$ cat config.mk
export PLATFORM = asap7
export DESIGN_NAME = pipelined_adder_tree_acc_flat
export DESIGN_NICKNAME = d
export VERILOG_FILES = /design/src/rtl/pipelined_adder_tree_acc_if.sv /design/src/rtl/pipelined_adder_tree_acc.sv /design/src/flat_wrapper.sv
export SDC_FILE = /design/constraint.sdc
export NUM_CORES = 1
export LEC_CHECK = 0
export BUFFER_PORTS_ARGS = -buffer_cell BUFx2_ASAP7_75t_R
export CAP_MARGIN = 15
export CORE_ASPECT_RATIO = 1.4
export CORE_MARGIN = 1.2
export CORE_UTILIZATION = 50
export CORNER = WC
export CTS_CLUSTER_DIAMETER = 25
export CTS_CLUSTER_SIZE = 16
export DETAILED_ROUTE_END_ITERATION = 8
export PLACE_DENSITY_LB_ADDON = 0.1
export SYNTH_ARGS = -nofsm -noshare
export SYNTH_HDL_FRONTEND = slang
export SYNTH_SLANG_ARGS = --single-unit
$ cat constraint.sdc
# times in ps, capacitances in fF
create_clock -name clk -period 1264 [get_ports clk]
set_clock_uncertainty 20 [all_clocks]
set_input_delay 252.8 -clock clk [delete_from_list [all_inputs] [get_ports clk]]
set_output_delay 252.8 -clock clk [all_outputs]
set_load 1 [all_outputs]
$ cat src/rtl/pipelined_adder_tree_acc_if.sv
// rtl/pipelined_adder_tree_acc_if.sv - beat input and result bundle for the adder tree accumulator
interface pipelined_adder_tree_acc_if #(
   parameter int NUM_INPUTS = 12,
   parameter int INPUT_SIZE = 12,
   parameter int ACC_SIZE   = 32,
   parameter int TREE_SIZE  = INPUT_SIZE + $clog2(NUM_INPUTS)
);
   logic                                  advance;
   logic                                  in_valid;
   logic                                  in_first;
   logic                                  in_last;
   logic [NUM_INPUTS-1:0][INPUT_SIZE-1:0] data;
   logic [TREE_SIZE-1:0]                  tree_result;
   logic                                  tree_valid;
   logic [ACC_SIZE-1:0]                   acc_result;
   logic                                  acc_valid;

   modport master (
      output advance, in_valid, in_first, in_last, data,
      input  tree_result, tree_valid, acc_result, acc_valid
   );

   modport slave (
      input  advance, in_valid, in_first, in_last, data,
      output tree_result, tree_valid, acc_result, acc_valid
   );
endinterface

$ cat src/rtl/pipelined_adder_tree_acc.sv
// rtl/pipelined_adder_tree_acc.sv - stallable pipelined adder tree with framed accumulator
module pipelined_adder_tree_acc #(
   parameter int NUM_INPUTS = 12,
   parameter int INPUT_SIZE = 12,
   parameter int SIGNED     = 1,
   parameter int ACC_SIZE   = 32
) (
   input logic                        clk,
   input logic                        rst,
   pipelined_adder_tree_acc_if.slave  bus
);
   localparam int NUM_STAGES = $clog2(NUM_INPUTS);
   localparam int TREE_SIZE  = INPUT_SIZE + NUM_STAGES;

   // Each stage halves the operand count (rounding up) and grows one bit,
   // so the final stage holds a single TREE_SIZE-wide sum with no overflow.
   for (genvar s = 0; s < NUM_STAGES; s++) begin : gen_stage
      localparam int IN_W  = INPUT_SIZE + s;
      localparam int OUT_W = IN_W + 1;
      localparam int N_IN  = (NUM_INPUTS + (1 << s) - 1) >> s;
      localparam int N_OUT = (N_IN + 1) / 2;

      logic [IN_W-1:0]  a   [N_IN];
      logic [OUT_W-1:0] ea  [N_IN];
      logic [OUT_W-1:0] nxt [N_OUT];
      logic [OUT_W-1:0] q   [N_OUT];

      for (genvar i = 0; i < N_IN; i++) begin : gen_ext
         if (s == 0) begin : gen_src_in
            assign a[i] = bus.data[i];
         end else begin : gen_src_prev
            assign a[i] = gen_stage[s-1].q[i];
         end
         if (SIGNED != 0) begin : gen_sext
            assign ea[i] = OUT_W'($signed(a[i]));
         end else begin : gen_zext
            assign ea[i] = OUT_W'(a[i]);
         end
      end

      // Odd leftover operand passes through, already widened by ea.
      for (genvar j = 0; j < N_OUT; j++) begin : gen_pair
         if (2*j + 1 < N_IN) begin : gen_add
            assign nxt[j] = ea[2*j] + ea[2*j+1];
         end else begin : gen_pass
            assign nxt[j] = ea[2*j];
         end
      end

      // Stage register: captures partial sums only on advancing cycles
      always_ff @(posedge clk) begin
         if (rst) begin
            for (int k = 0; k < N_OUT; k++) q[k] <= '0;
         end else if (bus.advance) begin
            for (int k = 0; k < N_OUT; k++) q[k] <= nxt[k];
         end
      end
   end

   logic [NUM_STAGES-1:0] v_q;
   logic [NUM_STAGES-1:0] f_q;
   logic [NUM_STAGES-1:0] l_q;
   logic [TREE_SIZE-1:0]  tree_sum;
   logic                  tree_valid;
   logic                  tree_first;
   logic                  tree_last;

   // Sideband shift register; framing flags are masked by valid on entry
   always_ff @(posedge clk) begin
      if (rst) begin
         v_q <= '0;
         f_q <= '0;
         l_q <= '0;
      end else if (bus.advance) begin
         v_q <= (v_q << 1) | NUM_STAGES'(bus.in_valid);
         f_q <= (f_q << 1) | NUM_STAGES'(bus.in_valid & bus.in_first);
         l_q <= (l_q << 1) | NUM_STAGES'(bus.in_valid & bus.in_last);
      end
   end

   assign tree_sum   = gen_stage[NUM_STAGES-1].q[0];
   assign tree_valid = v_q[NUM_STAGES-1];
   assign tree_first = f_q[NUM_STAGES-1];
   assign tree_last  = l_q[NUM_STAGES-1];

   logic [ACC_SIZE-1:0] tree_ext;
   logic [ACC_SIZE-1:0] acc_q;
   logic                acc_v_q;

   if (SIGNED != 0) begin : gen_acc_sext
      assign tree_ext = ACC_SIZE'($signed(tree_sum));
   end else begin : gen_acc_zext
      assign tree_ext = ACC_SIZE'(tree_sum);
   end

   // Accumulator: first restarts the frame, otherwise add (wraps); valid marks frame end
   always_ff @(posedge clk) begin
      if (rst) begin
         acc_q   <= '0;
         acc_v_q <= 1'b0;
      end else if (bus.advance) begin
         if (tree_valid) begin
            acc_q   <= tree_first ? tree_ext : acc_q + tree_ext;
            acc_v_q <= tree_last;
         end else begin
            acc_v_q <= 1'b0;
         end
      end
   end

   assign bus.tree_result = tree_sum;
   assign bus.tree_valid  = tree_valid;
   assign bus.acc_result  = acc_q;
   assign bus.acc_valid   = acc_v_q;
endmodule

$ cat src/flat_wrapper.sv
// flat-port wrapper written by rule: the top's interface ports become plain ports
module pipelined_adder_tree_acc_flat 
#(
   parameter int NUM_INPUTS = 12,
   parameter int INPUT_SIZE = 12,
   parameter int SIGNED     = 1,
   parameter int ACC_SIZE   = 32
)
  (clk, rst, bus_advance, bus_in_valid, bus_in_first, bus_in_last, bus_data, bus_tree_result, bus_tree_valid, bus_acc_result, bus_acc_valid);
  pipelined_adder_tree_acc_if #(.NUM_INPUTS(NUM_INPUTS), .INPUT_SIZE(INPUT_SIZE), .ACC_SIZE(ACC_SIZE)) bus_i ();
  input logic clk;
  input logic rst;
  input wire logic [$bits(bus_i.advance)-1:0] bus_advance;
  input wire logic [$bits(bus_i.in_valid)-1:0] bus_in_valid;
  input wire logic [$bits(bus_i.in_first)-1:0] bus_in_first;
  input wire logic [$bits(bus_i.in_last)-1:0] bus_in_last;
  input wire logic [$bits(bus_i.data)-1:0] bus_data;
  output wire logic [$bits(bus_i.tree_result)-1:0] bus_tree_result;
  output wire logic [$bits(bus_i.tree_valid)-1:0] bus_tree_valid;
  output wire logic [$bits(bus_i.acc_result)-1:0] bus_acc_result;
  output wire logic [$bits(bus_i.acc_valid)-1:0] bus_acc_valid;
  assign bus_i.advance = bus_advance;
  assign bus_i.in_valid = bus_in_valid;
  assign bus_i.in_first = bus_in_first;
  assign bus_i.in_last = bus_in_last;
  assign bus_i.data = bus_data;
  assign bus_tree_result = bus_i.tree_result;
  assign bus_tree_valid = bus_i.tree_valid;
  assign bus_acc_result = bus_i.acc_result;
  assign bus_acc_valid = bus_i.acc_valid;
  pipelined_adder_tree_acc #(.NUM_INPUTS(NUM_INPUTS), .INPUT_SIZE(INPUT_SIZE), .SIGNED(SIGNED), .ACC_SIZE(ACC_SIZE)) u_core (.clk(clk), .rst(rst), .bus(bus_i));
endmodule
==> metrics.yaml, run 1 <==
firstDrtPassIters: 4
synth_nets: 2262
worstPathRequired_ps: 1336
final-setup-viol-count: 0
yosys.area_share.simple_pct: 18.9
drv_cap: 0
power_frac_comb_pct: 32.5
port_buffers: 199
cts_setup_buffers: 0
start_util_pct: 50.9
die-area_um2: 643
ys_warn_count: 1
antenna_cells: 0
grt_pass1_vias: 17200
clockBufferDepth: 3
totalWireLength_um: 5620
h-tree-depth: 1
setup.worst_path.start: "bus_data[120]"
worstHoldStart: "u_core.gen_stage[1].q[0][34]"
rsz0062_at_grt: "no"
antenna_left: 0
drt_iter0_markers: 452
fillCellCount: 2770
drc: 0
cts.repair.resized: 0
synthAdderAreaFrac_pct: 7.06
drive_gt1_share_pct: 48.6
cp-start-kind: "input pin"
clk_pin_slew_ps: 19
grt.overflow.total: 0
ys_seq_area_share_pct: 23.3
core_area_um2: 517
seqPwrFrac_pct: 40.7
slew_violations: 0
internal-power_uw: 339
timing_worst_setup_path_type: "input pin to flip-flop"
vias: 18200
ir_drop_v: 0.000882
clock_latency_ps: 120
final_nets: 2262
synth_cell_types: 45
fin_crit_ps: 884
synth_xor_area_share_pct: 13.1
gp_congestion: 0.577
synth-compound-area-share_pct: 28.5
clockRootBuffer: "BUFx8"
synthCells: 2084
io_pins: 200
leakagePower_nw: 3260
die_w_um: 21.8
wl_per_cell_um: 2.45
netlist_area_um2: 263
synth.avg_cell_area_um2: 0.126
finalHoldViolCount: 0
fp.dieH_um: 29.5
hold_path_class: "flip-flop to flip-flop"
gr-usage-all-layers_pct: 10.3
grt_pass1_wl_um: 8750
relSlewSlack_pct: 15.5
pwr_density_cell_mw_per_mm2: 1800
timing.final.ws_setup_ps: 380
place_ws_ps: 253
cts_made_buffers: 17
clkPwrFrac_pct: 26.8
tightest_slew_ps: 270
cp-end-kind: "flip-flop"
r2r_start: "u_core.gen_stage[0].q[5][0]"
grt_max_degree: 78
outcome: "completed"
cts_tree: "built"
area_delta_synth_final_pct: 4.09
crit_arrival_ps: 956
cts-hold-fix-buffers: 0
synth_comb_area_leader: "compound AO/OA/AOI/OAI gates"
max_freq_ghz: 1.13
tns_ps: 0
fin_crit_sh_pct: 69.9
ys_ff_latch: 210
sw_frac_of_total_pct: 30.4
avgViaCountPerCell: 7.94
cp_max_fo: 2
rows: 99
cts_sinks: 210
dp_hpwl_um: 4330
p_switching_uw: 149
-- Yosys cell counts, drive strengths merged --
library cell,count,area [µm²]
BUF,229,16.9
DFFHQN,210,61.2
INV,159,6.97
XNOR2,140,22.5
NAND2,137,12.0
OA211,132,15.4
MAJ,98,12.9
AO21,96,8.41
OA21,96,9.80
OR2,87,7.61
AND2,85,7.49
XOR2,75,12.0
AND3,71,6.21
OAI22,62,9.04
AO22,52,6.82
OR3,47,4.11
NOR2,38,3.32
OR4,33,3.37
FA,28,5.72
AOI21,27,3.15
OAI21,24,2.80
OA22,20,2.92
AOI211,18,3.15
AO221,17,2.48
AND4,16,1.63
OR5,13,1.52
AO31,11,2.57
OA221,11,2.57
OA31,10,2.19
AND5,9,1.05
AO32,8,0.933
AOI22,5,0.729
NOR3,5,0.802
NAND3,4,0.642
AO211,3,0.700
AO222,3,0.525
OA222,2,0.350
OA33,2,0.292
AOI221,1,0.204
-- layer usage --
metal | vias to the layer above | GRT usage (%) | share of wire [%] | wire [µm]
M3 | 743 | 24.9 | 56 | 3170
M2 | 10100 | 19.9 | 34 | 1910
M6 | 0 | 0 | 0 | 0
M1 | 7207 | - | - | -
M4 | 142 | 1.96 | 6.4 | 358
M5 | 0 | 2.21 | 3.3 | 187
M7 | - | 0 | 0 | 0
-- final timing paths --
check | end | slack (ps) | cells past startpoint
setup / recovery | u_core.gen_stage[0].q[5][11] | 380 | 16
hold / removal | u_core.gen_stage[1].q[0][34] | 60 | 1
setup reg to reg | u_core.gen_stage[1].q[0][40] | 441 | 16
hold reg to reg | u_core.gen_stage[1].q[0][34] | 60 | 1
-- metrics by stage --
| step | power [mW] | hold slack, ps | cells | utilization (%) | area [µm²] |
|---|---|---|---|---|---|
| final | 0.492 | 60.0 | 2292 | 53.0 | 274 |
| after global routing | 0.508 | 62.6 | 2292 | 53.0 | 274 |
| after CTS | 0.494 | 59.7 | 2292 | 53.0 | 274 |
| after detailed placement | 0.365 | 59.5 | 2263 | 51.8 | 268 |
| after global placement | 0.363 | 58.4 | 2263 | 51.8 | 268 |
| after floorplan | 0.345 | 55.8 | 2084 | - | 263 |
-- cell families (layout without fill, tap and decap cells) --
kind of cell | Yosys count | after routing
AOI/OAI and AO/OA | 600 | 600
and+or+nand+nor | 545 | 545
buffers and inverters | 388 | 398
DFF | 210 | 210
xor gates and xnor gates | 215 | 215
adders and majority gates | 126 | 126
-- cells in the final DEF, fill, tap and decap left out, types with 9 or more instances in the layout --
master	count
DFFHQNx1	208
OA31x2	10
OR3x1	47
AOI211x1	18
XNOR2x2	135
OR5x1	13
AND3x1	71
OAI22x1	62
FAx1	28
XOR2x2	75
AO22x1	52
AND2x2	84
AND4x1	16
OA21x2	96
BUFx16f	14
AOI21x1	27
NOR2x1	38
INVx1	154
AO21x1	95
NAND2x1	137
MAJx2	98
OR4x1	33
OAI21x1	24
OA211x2	132
AO221x1	17
BUFx2	215
OR2x2	87
OA221x2	11
AND5x1	9
AO31x2	11
OA22x2	20
-- registers in the layout (all words and copies together) (netlist names) --
signal                 flops
u_core.gen_stage.q       165
u_core.bus.acc_result     32
u_core.f_q                 4
u_core.l_q                 4
u_core.v_q                 4
u_core.bus.acc_valid       1
-- area by class of cell --
class	count	area (µm²)	area share [%]
flip-flops and latches	210	61.3	22.4
well taps	198	5.77	2.11
repair buffers	210	15.5	5.67
inverters	159	7.09	2.59
clock buffers	28	5.82	2.13
multi-input cells	1486	178	65.0
clock inverters	1	0.379	0.138
-- power groups by stage --
stage	clock network (mW)	logic, mW	registers (mW)
5_1_grt	0.139	0.167	0.202
3_5_place_dp	0	0.160	0.205
3_3_place_gp	0	0.159	0.204
2_1_floorplan	0	0.151	0.194
4_1_cts	0.134	0.161	0.200
6_report	0.132	0.160	0.200
-- critical path, stage by stage --
cell and delay, ps:
BUFx2 26, AND2x2 33, FAx1 57, INVx1 45
FAx1 56, INVx1 28, MAJx2 47, AO221x1 43
AO22x1 48, MAJx2 47, MAJx2 47, MAJx2 44
MAJx2 45, FAx1 68, NAND2x1 24, OA211x2 44
Power figures use the tool's default switching activity.
==> inputs of run 2 (changes only) <==
clock period = 900 ps   (was 1264 ps; I/O delays follow)
==> metrics.yaml, run 2 (synthesized netlist as in run 1, its figures left out) <==
final_nets: 2274  # was 2262
antenna_left: 0  # unchanged
start_util_pct: 50.9  # unchanged
hold_path_class: "flip-flop to flip-flop"  # unchanged
timing.final.ws_setup_ps: 95.2  # was 380 ps
h-tree-depth: 1  # unchanged
rrSetupSlack_ps: 95  # was 441 ps
ff2ff_path_depth: 13  # was 16
cts_sinks: 210  # unchanged
cts-hold-fix-buffers: 0  # unchanged
gp_congestion: 0.573  # was 0.577
clock_latency_ps: 120  # about the same
firstDrtPassIters: 4  # unchanged
drive_gt1_share_pct: 48.9  # was 48.6%
fin_crit_ps: 805
clockRootBuffer: "BUFx8"  # unchanged
cp-start-kind: "flip-flop"  # was input pin
slew_violations: 0  # unchanged
r2r_start: "u_core.gen_stage[2].q[0][15]"  # was u_core.gen_stage[0].q[5][0]
drc: 0  # unchanged
max_freq_ghz: 1.24
rows: 99  # unchanged
tns_ps: 0  # unchanged
min_path_cells: 1  # unchanged
finalHoldViolCount: 0  # unchanged
crit_arrival_ps: 883  # was 956 ps
setup.worst_path.start: "u_core.gen_stage[2].q[0][15]"  # was bus_data[120]
max_stage_delay_ps: 100  # was 68 ps
wl_per_cell_um: 2.44  # was 2.45 µm
ir_drop_v: 0.00121  # was 0.000882 V
cp-end-kind: "flip-flop"  # unchanged
core_area_um2: 517  # unchanged
layout_common_cells: "BUFx2, DFFHQNx1, INVx1"  # unchanged
relSlewSlack_pct: 12.7  # was 15.5%
antenna_cells: 0  # unchanged
power_uw: 689  # was 492 µW
largest_reg_flops: 165  # unchanged
outcome: "completed"  # unchanged
die-area_um2: 643  # unchanged
avgViaCountPerCell: 7.93  # was 7.94
grt_max_degree: 97  # was 78
die_w_um: 21.8  # unchanged
final-setup-viol-count: 0  # unchanged
crit_slowest_cell: "DFFHQNx1"  # was FAx1
leakagePower_nw: 3270  # was 3260 nW
grt.busiest_layer: "M3"  # unchanged
tightest_slew_ps: 279  # was 270 ps
vias: 18300  # was 18200
timing_worst_setup_path_type: "flip-flop to flip-flop"  # was input pin to flip-flop
port_buffers: 199  # unchanged
cts_setup_buffers: 0  # unchanged
grt.overflow.total: 0  # unchanged
m4_usage_pct: 1.92  # was 1.96%
drv_cap: 0  # unchanged
cts.repair.resized: 0  # unchanged
drt_iter0_markers: 362  # was 452
rsz0062_at_grt: "no"  # unchanged
clockBufferDepth: 3  # unchanged
grt_pass1_wl_um: 8730  # was 8750 µm
clk_pin_slew_ps: 20  # was 19 ps
cts_made_buffers: 17  # unchanged
dpl_cell_area_um2: 268  # about the same
layout_commonest_cell: "BUFx2"  # unchanged
worstHoldStart: "u_core.gen_stage[1].q[0][34]"  # unchanged
grt_pass1_vias: 17100  # was 17200
regToRegEndpoint: "u_core.gen_stage[3].q[0][14]"  # was u_core.gen_stage[1].q[0][40]
dp_hpwl_um: 4400  # was 4330 µm
use_m3_pct: 25.0  # was 24.9%
place_ws_ps: -7.48  # was 253 ps
cp_cell_sequence: "NOR2x1 > FAx1 > MAJx2 > OA221x2 > OR5x1 > OA211x2 > OR5x1 > AND3x1 > MAJx2 > OAI21x1 > FAx1 > NAND2x1 > OA211x2"  # was BUFx2 > AND2x2 > FAx1 > INVx1 > FAx1 > INVx1 > MAJx2 > AO221x1 > AO22x1 > MAJx2 > MAJx2 > MAJx2 > MAJx2 > FAx1 > NAND2x1 > OA211x2
totalWireLength_um: 5610  # was 5620 µm
use_m2_pct: 20.1  # was 19.9%
io_pins: 200  # unchanged
cp_max_fo: 4  # was 2
regMostFlops: "u_core.gen_stage.q"  # unchanged
cts_tree: "built"  # unchanged
fp.dieH_um: 29.5  # unchanged
gr-usage-all-layers_pct: 10.2  # was 10.3%
area_delta_synth_final_pct: 4.46  # was 4.09%
fin_crit_sh_pct: 89.4
holdPathEnd: "u_core.gen_stage[1].q[0][34]"  # unchanged
stdcell_area_um2: 275  # was 274 µm²
pwr_density_cell_mw_per_mm2: 2510  # was 1800 mW/mm²
worstPathRequired_ps: 978  # was 1336 ps
run 2: cell type report:
type | count | area, µm²
repair buffers | 222 | 16.5
clock inverters | 1 | 0.379
inverters | 159 | 7.09
clock buffers | 28 | 5.82
well taps | 198 | 5.77
multi-input cells | 1486 | 178
fillers | 2781 | 242
flip-flops and latches | 210 | 61.3
run 2: metal layers:
metal	vias to the layer above	wire [µm]
M1	7231	-
M2	10200	1920
M3	734	3200
M4	117	348
M5	0	142
M6	0	0
M7	-	0
run 2: worst max-delay path by stage:
stage	to	cells past startpoint
2_1_floorplan	u_core.gen_stage[0].q[5][11]	16
4_1_cts	u_core.gen_stage[3].q[0][14]	13
5_1_grt	u_core.gen_stage[1].q[0][40]	16
6_report	u_core.gen_stage[3].q[0][14]	13
3_3_place_gp	u_core.gen_stage[0].q[5][11]	16
3_5_place_dp	u_core.gen_stage[0].q[5][11]	16
run 2: report_power, final:
| part | total, mW | switching, mW | internal (mW) |
|---|---|---|---|
| clock network | 0.184 | 0.0814 | 0.102 |
| registers | 0.280 | 0.0327 | 0.247 |
| logic | 0.225 | 0.0948 | 0.127 |
| total | 0.689 | 0.209 | 0.476 |
run 2: worst max-delay path: cells and delay by family (launching register included):
family | cells | cell delay, ps
adders and majority gates | 4 | 227
AOI/OAI and AO/OA | 4 | 191
and+or+nand+nor | 5 | 243
DFF | 1 | 100
run 2: per-stage QoR:
stage	hold WS [ps]	std cells	utilization (%)
6_report	58.6	2304	53.2
5_1_grt	62.1	2304	53.2
4_1_cts	59.1	2304	53.2
3_5_place_dp	58.2	2275	52.0
3_3_place_gp	58.3	2275	52.0
2_1_floorplan	55.8	2084	-
